**src/rtl/async_fifo_rd_streamer_if.sv**
```systemverilog
// Read-side bundle: FIFO pull interface plus valid/ready output stream.
interface async_fifo_rd_streamer_if #(
    parameter int unsigned DATA_WIDTH = 8
);
    logic                  fifo_rd_en;
    logic [DATA_WIDTH-1:0] fifo_rd_data;
    logic                  fifo_empty;
    logic [DATA_WIDTH-1:0] m_data;
    logic                  m_valid;
    logic                  m_ready;
    logic                  m_last;

    // Streamer side: pulls from the FIFO, pushes the stream.
    modport master (
        output fifo_rd_en, m_data, m_valid, m_last,
        input  fifo_rd_data, fifo_empty, m_ready
    );

    // Environment side: the FIFO and the stream consumer.
    modport slave (
        input  fifo_rd_en, m_data, m_valid, m_last,
        output fifo_rd_data, fifo_empty, m_ready
    );
endinterface

```
**src/rtl/async_fifo_rd_streamer.sv**
```systemverilog
// Read-side adapter for async_fifo: hides the one-cycle read latency behind a
// small prefetch ring so the stream runs at one beat per cycle.
module async_fifo_rd_streamer #(
    parameter  int unsigned DATA_WIDTH = 8,
    parameter  int unsigned BUF_DEPTH  = 2,
    parameter  int unsigned PKT_LEN    = 0,
    parameter  int unsigned CNT_WIDTH  = 16,
    localparam int unsigned OCC_W      = $clog2(BUF_DEPTH + 1)
) (
    input  logic                             clk,
    input  logic                             rst,
    async_fifo_rd_streamer_if.master         bus,
    output logic [OCC_W-1:0]                 occupancy,
    output logic [CNT_WIDTH-1:0]             m_beats
);

    localparam int unsigned PTR_W    = (BUF_DEPTH > 1) ? $clog2(BUF_DEPTH) : 1;
    localparam int unsigned IDX_W    = (PKT_LEN > 1) ? $clog2(PKT_LEN) : 1;
    localparam int unsigned IDX_LAST = (PKT_LEN > 0) ? PKT_LEN - 1 : 0;
    localparam int unsigned CMP_W    = OCC_W + 1;

    logic [DATA_WIDTH-1:0] mem_q [BUF_DEPTH];
    logic [DATA_WIDTH-1:0] mem_d [BUF_DEPTH];
    logic [PTR_W-1:0]      head_q, head_d;
    logic [PTR_W-1:0]      tail_q, tail_d;
    logic [OCC_W-1:0]      occ_q, occ_d;
    logic                  inflight_q, inflight_d;
    logic [IDX_W-1:0]      idx_q, idx_d;
    logic [CNT_WIDTH-1:0]  beats_q, beats_d;

    logic                  valid_c;
    logic                  pop_c;
    logic                  rd_en_c;

    function automatic logic [PTR_W-1:0] ptr_inc(input logic [PTR_W-1:0] p);
        return (p == PTR_W'(BUF_DEPTH - 1)) ? '0 : p + PTR_W'(1);
    endfunction

    // Issue decision, ring write on capture, ring read on pop, counters.
    always_comb begin
        valid_c    = (occ_q != '0);
        pop_c      = valid_c & bus.m_ready;
        // Count the word already in flight so the ring can never overflow.
        rd_en_c    = !rst && !bus.fifo_empty &&
                     ((CMP_W'(occ_q) + CMP_W'(inflight_q)) <
                      (CMP_W'(BUF_DEPTH) + CMP_W'(pop_c)));

        mem_d      = mem_q;
        head_d     = head_q;
        tail_d     = tail_q;
        idx_d      = idx_q;
        beats_d    = beats_q;
        inflight_d = rd_en_c;
        occ_d      = occ_q + OCC_W'(inflight_q) - OCC_W'(pop_c);

        if (inflight_q) begin
            mem_d[tail_q] = bus.fifo_rd_data;
            tail_d        = ptr_inc(tail_q);
        end

        if (pop_c) begin
            head_d  = ptr_inc(head_q);
            beats_d = beats_q + CNT_WIDTH'(1);
            if (PKT_LEN != 0) begin
                idx_d = (idx_q == IDX_W'(IDX_LAST)) ? '0 : idx_q + IDX_W'(1);
            end
        end
    end

    // State register; reset also drops any word arriving from a pre-reset read.
    always_ff @(posedge clk) begin
        if (rst) begin
            for (int i = 0; i < int'(BUF_DEPTH); i++) begin
                mem_q[i] <= '0;
            end
            head_q     <= '0;
            tail_q     <= '0;
            occ_q      <= '0;
            inflight_q <= 1'b0;
            idx_q      <= '0;
            beats_q    <= '0;
        end else begin
            mem_q      <= mem_d;
            head_q     <= head_d;
            tail_q     <= tail_d;
            occ_q      <= occ_d;
            inflight_q <= inflight_d;
            idx_q      <= idx_d;
            beats_q    <= beats_d;
        end
    end

    assign bus.fifo_rd_en = rd_en_c;
    assign bus.m_data     = mem_q[head_q];
    assign bus.m_valid    = valid_c;
    assign bus.m_last     = (PKT_LEN != 0) && (idx_q == IDX_W'(IDX_LAST));
    assign occupancy      = occ_q;
    assign m_beats        = beats_q;

endmodule

```
**src/flat_wrapper.sv**
```systemverilog
// flat-port wrapper written by rule: the top's interface ports become plain ports
module async_fifo_rd_streamer_flat 
#(
    parameter  int unsigned DATA_WIDTH = 8,
    parameter  int unsigned BUF_DEPTH  = 2,
    parameter  int unsigned PKT_LEN    = 0,
    parameter  int unsigned CNT_WIDTH  = 16,
    localparam int unsigned OCC_W      = $clog2(BUF_DEPTH + 1)
)
  (clk, rst, occupancy, m_beats, bus_fifo_rd_en, bus_m_data, bus_m_valid, bus_m_last, bus_fifo_rd_data, bus_fifo_empty, bus_m_ready);
  async_fifo_rd_streamer_if #(.DATA_WIDTH(DATA_WIDTH)) bus_i ();
  input  logic clk;
  input  logic rst;
  output logic [OCC_W-1:0] occupancy;
  output logic [CNT_WIDTH-1:0] m_beats;
  output wire logic [$bits(bus_i.fifo_rd_en)-1:0] bus_fifo_rd_en;
  output wire logic [$bits(bus_i.m_data)-1:0] bus_m_data;
  output wire logic [$bits(bus_i.m_valid)-1:0] bus_m_valid;
  output wire logic [$bits(bus_i.m_last)-1:0] bus_m_last;
  input wire logic [$bits(bus_i.fifo_rd_data)-1:0] bus_fifo_rd_data;
  input wire logic [$bits(bus_i.fifo_empty)-1:0] bus_fifo_empty;
  input wire logic [$bits(bus_i.m_ready)-1:0] bus_m_ready;
  assign bus_fifo_rd_en = bus_i.fifo_rd_en;
  assign bus_m_data = bus_i.m_data;
  assign bus_m_valid = bus_i.m_valid;
  assign bus_m_last = bus_i.m_last;
  assign bus_i.fifo_rd_data = bus_fifo_rd_data;
  assign bus_i.fifo_empty = bus_fifo_empty;
  assign bus_i.m_ready = bus_m_ready;
  async_fifo_rd_streamer #(.DATA_WIDTH(DATA_WIDTH), .BUF_DEPTH(BUF_DEPTH), .PKT_LEN(PKT_LEN), .CNT_WIDTH(CNT_WIDTH)) u_core (.clk(clk), .rst(rst), .bus(bus_i), .occupancy(occupancy), .m_beats(m_beats));
endmodule
```
**config.mk**
```make
export PLATFORM = asap7
export DESIGN_NAME = async_fifo_rd_streamer_flat
export DESIGN_NICKNAME = d
export VERILOG_FILES = /design/src/rtl/async_fifo_rd_streamer_if.sv /design/src/rtl/async_fifo_rd_streamer.sv /design/src/flat_wrapper.sv
export SDC_FILE = /design/constraint.sdc
export NUM_CORES = 1
export LEC_CHECK = 0
export BUFFER_PORTS_ARGS = -buffer_cell BUFx2_ASAP7_75t_R
export CAP_MARGIN = 5
export CORE_AREA = 1 1 9.3 9.5
export CORNER = BC
export DETAILED_ROUTE_END_ITERATION = 7
export DIE_AREA = 0 0 10.3 10.5
export GPL_TIMING_DRIVEN = 1
export PLACE_DENSITY = 0.68
export RECOVER_POWER = 50
export SLEW_MARGIN = 20
export SYNTH_ARGS = -nofsm -noshare
export SYNTH_HDL_FRONTEND = slang
export SYNTH_SLANG_ARGS = --single-unit
export TNS_END_PERCENT = 10
```
**constraint.sdc**
```tcl
# times in ps, capacitances in fF
create_clock -name clk -period 200 [get_ports clk]
set_clock_uncertainty 15 [all_clocks]
set_input_delay 40 -clock clk [delete_from_list [all_inputs] [get_ports clk]]
set_output_delay 40 -clock clk [all_outputs]
set_load 1 [all_outputs]
```
==> summary.md, run 1 <==
| Metric | Value |
|---|---|
| Status | finished with violations |
| Failing checks | setup timing |
| Most frequent cells in the layout | 46 x BUFx2, 37 x DFFHQNx1, 30 x INVx1, 27 x NAND2x1, 18 x OA211x2 |
| 1st-iter DRT viols | 24 |
| Mapped Nets | 220 |
| Max Fclk | 4850 MHz |
| RSZ-0062 raised after global routing | yes |
| Int Power | 0.446 mW |
| Commonest non-fill, non-tap cell in the layout | BUFx2 |
| Reg-to-reg setup timing slack | around 12 ps |
| Via Count | 1905 |
| Crit end category | output port |
| Worst path bufs/invs | 1 |
| Final nets | 274 |
| Clock power frac | between 20% and 30% |
| Sequential area share after synthesis | 41.1% |
| WP data arrival | 151 ps |
| Seq pwr share | 49.9% |
| Synthesized area per cell | 0.126 um^2 |
| Top delay family on crit path | flip-flops |
| CP Launch Type | flop |
| MaxCap Viol Count | 0 |
| Syn Std Cell Area | about 26 um^2 |
| Post-route DRC | 0 |
| Die width | 10.3 um |
| Slew Viols, Final | 0 |
| Pwr Density | 18800 nW/um^2 |
| Leakage Power | 21.1 nW |
| Pre-CTS setup slack | between 15 and 20 ps |
| CTS sink count | 37 |
| CTS tree | done |
| NetSw | 0.165 mW |
| Largest net degree at the start of global routing | 17 |
| Syn-to-layout area delta | 23.7% |
| Drt first pass iters | 2 |
| Max-slew headroom | 78.7% |
| Async S/R FF share, synth | 0% |
| Delay of the slowest critical-path stage | about 46 ps |
| Final min period | 206 ps |
| Die Ht | roughly 11 um |
| Ports | 41 |
| First-pass GRT wire length | a little over 800 um |
| Row cnt | 31 |
| Initial Utilization | 38.0% |
| Final Cycle Share | 103% |
| Post-Syn Instances | around 210 |
| Hold Path Class | input port to flop |
| Crit Reg-Reg Endpoint | u_core.m_beats[14] |
| Core Area | 69.2 um^2 |
| Logic pwr share | about 22% |
| Min-delay src | bus_fifo_rd_data[0] |
| Non-filler cells, final | ~330 |
| Clk Latency, worst-skew pair | approximately 40 ps |
| # setup viols final | 6 |
| Number of port buffers | 39 |
| Yosys reg bits | 37 |
| Worst hold slack | 3.87 ps |
| Final Hold Fails | 0 |
| Root buf cell | BUFx2 |
| HPWL Detailed | between 300 and 400 um |
| Critical path cell sequence | OR2x2, AO22x2, AND3x1, BUFx3 |
| Worst r2r src | u_core.occupancy[1] |
| Cts bufs inserted | 5 |
| Total power | 0.611 mW |
| Hold path endpoint | u_core.mem_q[8] |
| Share of cells above drive strength 1 | 45.6% |
| WS Path Type | flop to output port |
| Placed insts | 314 |
| Die area | 108 um^2 |
| Slowest library cell on the worst path | DFFHQNx1 |
| Final Util | 47.0% |
| Average vias per placed instance | 5.86 |
| Total Routing Usage GR | 5.79% |
| Critical Path Fanout Max | 3 |
| GP Congestion | 0.510 |
| CTS max path bufs | 2 |
| Yosys warning count | 1 |
| Antenna cell count | 0 |
| Reg2reg path depth | 5 |
| Max H-tree Level | 2 |
| Number of global-route vias before repair | 1851 |
| Final wirelength | 483 um |
| Library cells used by synthesis | 28 |
| Worst Path Required | 145 ps |
| Final worst slack | -6.03 ps |
| Synth Flop Type | DFFHQNx1 |
| Slew of the pin with the lowest slew margin | 68.2 ps |
| Switching share of power | 27.0% |
| Grt total ovfl | 0 |
| Hold Path Depth | 2 |
| Worst-path clk slew | 28 ps |
| Post-DRT Antenna Nets | 0 |
| Routed len/inst | 1.49 um |
| Worst vdd ir | slightly below 0.006 V |
cell type report:
cell class / instances / area [um^2]
clock inverters: 2 / 0.146
repair buffers: 59 / 4.62
tie cells: 1 / 0.0437
multi-input cells: 127 / 13.1
inverters: 31 / 1.37
clock buffers: 6 / 0.598
well taps: 62 / 1.81
flip-flops and latches: 37 / 10.8
fillers: 393 / 36.7
worst max-delay path by stage:
stage          depth (start not counted)                  to  slack, ps               from
2_1_floorplan                          4      bus_fifo_rd_en         18                rst
3_3_place_gp                           5      bus_fifo_rd_en         18        bus_m_ready
3_5_place_dp                           4  u_core.m_beats[14]         17  u_core.m_beats[2]
4_1_cts                                4      bus_fifo_rd_en         -7  u_core.inflight_q
5_1_grt                                4      bus_fifo_rd_en        -12  u_core.inflight_q
6_report                               4      bus_fifo_rd_en         -6  u_core.inflight_q
cells in the mapped netlist (2+ instances only):
master	number	share of area [%]
OR3x2	2	0.78
AND2x2	7	2.3
AO31x2	2	1.8
NAND2x1	27	9.0
OR3x1	5	1.7
OAI21x1	2	0.89
DFFHQNx1	37	41
OR4x1	8	3.1
INVx1	30	5.0
AO21x2	2	0.78
NOR2x1	11	3.7
AO21x1	7	2.3
AND5x1	4	1.8
BUFx2	10	2.8
OA211x2	18	8.0
OA21x2	8	3.1
AND3x1	9	3.0
XNOR2x2	5	3.1
OR2x2	5	1.7
sequential cells by signal (all words and copies together), names as in the netlist:
name,flops
u_core.tail_q,1
u_core.inflight_q,1
u_core.m_beats,16
u_core.mem_q,16
u_core.occupancy,2
u_core.head_q,1
metrics by stage:
stage,area [um^2],TNS [ps]
floorplan,26.3,0
global placement,31.4,0
detailed placement,31.4,0
CTS,32.5,-21.7
global route,32.5,-83.7
finish,32.5,-21.3
metal layers:
metal  track usage [%]  vias to the layer above  wire length [um]
M2                12.5                     1016               205
M1                   -                      795                 -
M4                2.17                       24                33
M5                2.15                        0                15
M6                   0                        0                 0
M3                11.4                       70               229
M7                   0                        -                 0
cell families (layout without fill, tap and decap cells):
family,Yosys count,in the layout,synth area share (%)
buf+inv,43,98,8.88
simple gates,80,80,28.0
compound gates,41,41,18.2
xor+xnor,6,6,3.66
other cells,1,1,0.167
flops,37,37,41.1
power by group through the flow:
stage	sequential [mW]	clock [mW]	combinational, mW
floorplan	0.317	0	0.0899
global placement	0.316	0	0.130
detailed placement	0.316	0	0.131
CTS	0.305	0.177	0.133
global route	0.306	0.184	0.139
finish	0.305	0.174	0.132
timing repair:
item,CTS,global route
setup endpoints to repair,8,10
gates resized for setup,2,2
pin swaps,2,0
hold buffers,1,0
endpoints found under the hold margin,1,0
setup buffers,2,0
Power figures use the tool's default switching activity.
==> run 2, diff against run 1 <==
CORE_AREA = 1 1 7.8 11.3   (was 1 1 9.3 9.5)
DIE_AREA = 0 0 8.8 12.3   (was 0 0 10.3 10.5)
==> summary.md, run 2 (same netlist as run 1, synthesis figures left out) <==
| Metric | Value |
|---|---|
| Cts bufs inserted | 5 |
| CTS sink count | 37 |
| Antenna cell count | 0 |
| Pre-CTS setup slack | around 17 ps |
| Logic pwr share | 20.5% |
| Commonest non-fill, non-tap cell in the layout | BUFx2 |
| Die area | 108 um^2 |
| GR Layer Usage M3 | about an eighth |
| GRT busiest layer | M3 |
| Max-slew headroom | 78.6% |
| WP data arrival | 152 ps |
| Max H-tree Level | 2 |
| Number of global-route vias before repair | ~1900 |
| Post-place instance area | 31.7 um^2 |
| Leakage Power | 21.3 nW |
| Number of port buffers | 39 |
| Worst r2r src | u_core.m_beats[3] |
| Failing checks | setup timing |
| Area of the multi-input gates | roughly 13 um^2 |
| Row cnt | 37 |
| Core Area | 67.4 um^2 |
| Average vias per placed instance | 5.63 |
| Syn-to-layout area delta | 25.4% |
| Pwr Density | 19300 nW/um^2 |
| Total power | 0.636 mW |
| Largest net degree at the start of global routing | 22 |
| First-pass GRT wire length | 779 um |
| 1st-iter DRT viols | just over 40 |
| Crit Reg-Reg Endpoint | u_core.m_beats[10] |
| Root buf cell | BUFx2 |
| Clock power frac | 31.5% |
| Hold path endpoint | u_core.mem_q[12] |
| Final wirelength | 473 um |
| Clk Latency, worst-skew pair | between 30 and 40 ps |
| Min-delay src | bus_fifo_rd_data[4] |
| Die Ht | 12.3 um |
| Routed len/inst | 1.41 um |
| CTS max path bufs | 2 |
| # setup viols final | 8 |
| Via Count | 1890 |
| Final Hold Fails | 0 |
| Max Fclk | 4820 MHz |
| Drt first pass iters | 3 |
| Hold Path Depth | 2 |
| HPWL Detailed | 343 um |
| Slew of the pin with the lowest slew margin | 68.6 ps |
| CTS tree | done |
| CP Launch Type | flop |
| Final min period | 207 ps |
| Hold Path Class | input port to flop |
| Filler Cells Inserted | 379 |
| GR Layer Usage M2 | 10.8% |
| RSZ-0062 raised after global routing | yes |
| Reg2reg path depth | 4 |
| Final worst slack | -7.38 ps |
| Most frequent cells in the layout | 47 x BUFx2, 36 x DFFHQNx1, 30 x INVx1, 27 x NAND2x1, 18 x OA211x2 |
| Total Routing Usage GR | 5.60% |
| Ports | 41 |
| Grt total ovfl | 0 |
| NetSw | 0.157 mW |
| Register area | roughly 11 um^2 |
| WS Path Type | flop to output port |
| Final nets | 273 |
| Final Cycle Share | 104% |
| MaxCap Viol Count | 0 |
| Int Power | 0.480 mW |
| Critical Path Fanout Max | 3 |
| GP Congestion | 0.499 |
| Worst vdd ir | 0.00481 V |
| Reg-to-reg setup timing slack | approximately 19 ps |
| Share of cells above drive strength 1 | between 40 and 50% |
| Worst Path Required | around 150 ps |
| Die width | 8.80 um |
| Switching share of power | 24.6% |
| Status | finished with violations |
| Post-route DRC | 0 |
| Crit end category | output port |
| Worst-path clk slew | 26 ps |
| GRT M4 Usage | about 2.6% |
| Seq pwr share | 47.9% |
| Slew Viols, Final | 0 |
| Initial Utilization | 38.9% |
| Post-route cell area | ~33 um^2 |
| Post-DRT Antenna Nets | 0 |
[run 2: per-layer routing]
metal  vias to the layer above  routed length, um
M3                          84                239
M5                           0                 21
M7                           -                  0
M1                         793                  -
M6                           0                  0
M4                          24                 40
M2                         989                172
[run 2: cell type report]
cell class / count / area share, %
multi-input cells: 127 / 39.8
flip-flops and latches: 37 / 32.8
tie cells: 1 / 0.133
well taps: 74 / 6.55
repair buffers: 58 / 13.8
clock buffers: 8 / 2.75
inverters: 31 / 4.16
[run 2: critical path, stage by stage, from the launching register on]
cell and delay [ps]:
DFFHQNx1 46, OR2x2 18, AO22x2 18, AND3x1 18
BUFx3 13
[run 2: power by group through the flow]
stage / logic, mW / clock network (mW) / registers [mW]
3_3_place_gp: 0.127 / 0 / 0.317
3_5_place_dp: 0.128 / 0 / 0.317
4_1_cts: 0.133 / 0.203 / 0.305
5_1_grt: 0.138 / 0.213 / 0.306
6_report: 0.131 / 0.200 / 0.305
2_1_floorplan: 0.0899 / 0 / 0.317
[run 2: through the flow]
step	hold WS (ps)	cells	TNS [ps]	util, %
after CTS	4.45	336	-33.8	48.8
after global placement	28.2	324	0	47.0
after detailed placement	27.3	324	0	47.0
after floorplan	25.1	208	0	-
final	5.03	336	-23.8	48.8
after global routing	2.57	336	-80.5	48.8
[run 2: how the worst max path moves through the flow]
stage / start / end / cells after the start
finish: u_core.inflight_q / bus_fifo_rd_en / 4
global route: u_core.inflight_q / bus_fifo_rd_en / 4
CTS: u_core.inflight_q / bus_fifo_rd_en / 4
detailed placement: u_core.m_beats[2] / u_core.m_beats[14] / 4
global placement: u_core.m_beats[3] / u_core.m_beats[14] / 4
floorplan: rst / bus_fifo_rd_en / 4
[run 2: what timing repair did]
action	4_1_cts	5_1_grt
setup buffers	2	0
endpoints found under the setup margin	8	9
resized for setup	3	0
hold endpoints to repair	2	0
hold buffers	2	0
gates cloned	0	0
pin swaps	2	0
==> run 3, diff against run 2 <==
REMOVE_ABC_BUFFERS = 1   (was default)
==> summary.md, run 3 (same netlist as run 1, synthesis figures left out) <==
| Metric | Value |
|---|---|
| Status | finished with violations |
| Failing checks | setup timing |
| Final Hold Fails | 0 |
| Clk Latency, worst-skew pair | 37 ps |
| Leakage Power | 21.1 nW |
| GP Congestion | approximately 0.52 |
| Grt total ovfl | 0 |
| Largest net degree at the start of global routing | 17 |
| Logic pwr share | 23.0% |
| CTS tree | done |
| Hold Path Depth | 2 |
| Post-route DRC | 0 |
| Most frequent cells in the layout | 45 x BUFx2, 37 x DFFHQNx1, 30 x INVx1, 26 x NAND2x1, 19 x BUFx3 |
| First-pass GRT wire length | 792 um |
| Worst-path clk slew | 24 ps |
| Average vias per placed instance | 5.64 |
| Die Ht | between 10 and 15 um |
| Routed len/inst | 1.37 um |
| Crit end category | output port |
| Final worst slack | -2.70 ps |
| Root buf cell | BUFx2 |
| Antenna cell count | 0 |
| 1st-iter DRT viols | 25 |
| Slew Viols, Final | 0 |
| Clock power frac | 24.2% |
| Final nets | roughly 270 |
| Core Area | roughly 67 um^2 |
| Number of global-route vias before repair | approximately 1900 |
| Worst path bufs/invs | 1 |
| WP data arrival | 148 ps |
| Max Fclk | 4930 MHz |
| Hold Path Class | input port to flop |
| Delay of the slowest critical-path stage | ~47 ps |
| Drt first pass iters | 3 |
| Via Count | 1894 |
| Worst Path Required | 145 ps |
| RSZ-0062 raised after global routing | yes |
| Int Power | 0.426 mW |
| Final wirelength | 459 um |
| Reg2reg path depth | 4 |
| Max-slew headroom | approximately four fifths |
| Die width | 8.80 um |
| Post-DRT Antenna Nets | 0 |
| Share of cells above drive strength 1 | between 40 and 50% |
| Slew of the pin with the lowest slew margin | 69.0 ps |
| # setup viols final | 5 |
| Worst vdd ir | approximately 0.0033 V |
| Critical Path Fanout Max | 4 |
| Cts bufs inserted | 5 |
| Seq pwr share | between 50% and 60% |
| HPWL Detailed | 348 um |
| Max H-tree Level | 2 |
| Initial Utilization | 38.9% |
| CTS sink count | 37 |
| Crit path depth | 4 |
| Slowest library cell on the worst path | DFFHQNx1 |
| Post-route cell area | roughly 33 um^2 |
| Final Util | 48.5% |
| CP Launch Type | flop |
| WS Path Type | flop to output port |
| Pwr Density | 17700 nW/um^2 |
| Post-place instance area | between 30 and 40 um^2 |
| Critical path cell sequence | AO21x1, AO22x2, AND3x1, BUFx3 |
| Final Cycle Share | 101% |
| Die area | 108 um^2 |
| Number of port buffers | 39 |
| Final min period | around 200 ps |
| Top delay family on crit path | flip-flops |
| MaxCap Viol Count | 0 |
| Commonest non-fill, non-tap cell in the layout | BUFx2 |
| Switching share of power | 26.3% |
| CTS max path bufs | 2 |
| Syn-to-layout area delta | 24.7% |
| Total Routing Usage GR | 5.58% |
| NetSw | approximately 0.15 mW |
| Row cnt | 37 |
| Ports | 41 |
## run 3: changes by cell type in the layout (fill, tap and decap cells not counted)
cell	change
DFFHQNx2	-1
BUFx3	+3
BUFx12	-2
NAND2x2	+1
BUFx2	-2
BUFx4f	+1
NAND2x1	-1
DFFHQNx1	+1
## run 3: timing repair
item | 4_1_cts | 5_1_grt
pin swaps | 2 | 2
endpoints found under the hold margin | 0 | 1
endpoints found under the setup margin | 9 | 9
gates resized for setup | 2 | 2
setup buffers | 3 | 0
hold buffers | 0 | 1
## run 3: layout make-up
type / instances / area (um^2)
tie: 1 / 0.0437
timing repair buffer: 59 / 4.65
multi-input combinational: 127 / 13.2
sequential: 37 / 10.8
tap: 74 / 2.16
fill: 390 / 34.7
clock buffer: 7 / 0.554
inverter: 31 / 1.37
## run 3: path summary, 6_finish.rpt
| check | end | slack, ps | start |
|---|---|---|---|
| worst min-delay path | u_core.mem_q[12] | 6 | bus_fifo_rd_data[4] |
| worst max register to register | u_core.m_beats[14] | 18 | u_core.m_beats[3] |
| worst min register to register | u_core.m_beats[10] | 30 | u_core.m_beats[10] |
| worst max-delay path | bus_fifo_rd_en | -3 | u_core.occupancy[1] |
## run 3: power by group through the flow
stage          clock network, mW  logic, mW  registers, mW
2_1_floorplan                  0     0.0790          0.323
3_3_place_gp                   0      0.128          0.317
3_5_place_dp                   0      0.129          0.317
4_1_cts                    0.142      0.133          0.305
5_1_grt                    0.150      0.140          0.306
6_report                   0.140      0.133          0.305
## run 3: routing by layer
metal  wire length [um]  up-vias  part of all wire [%]  global-route usage (%)
M3                  226       74                    49                    11.3
M1                    -      794                     -                       -
M5                   19        0                   4.1                    2.17
M4                   37       20                   8.1                    2.64
M2                  176     1006                    38                    11.2
M6                    0        0                     0                       0
M7                    0        -                     0                       0
## run 3: stage by stage
stage          hold WS [ps]  instances  total power [mW]  setup TNS [ps]  setup WS [ps]
3_5_place_dp           28.6        325             0.446               0           15.9
6_report               6.24        336             0.578           -4.84          -2.70
3_3_place_gp           27.4        325             0.445               0           17.9
2_1_floorplan          21.7        196             0.402               0           18.5
4_1_cts             0.00529        335             0.580           -5.40          -3.66
5_1_grt                4.09        336             0.596           -51.0          -9.85
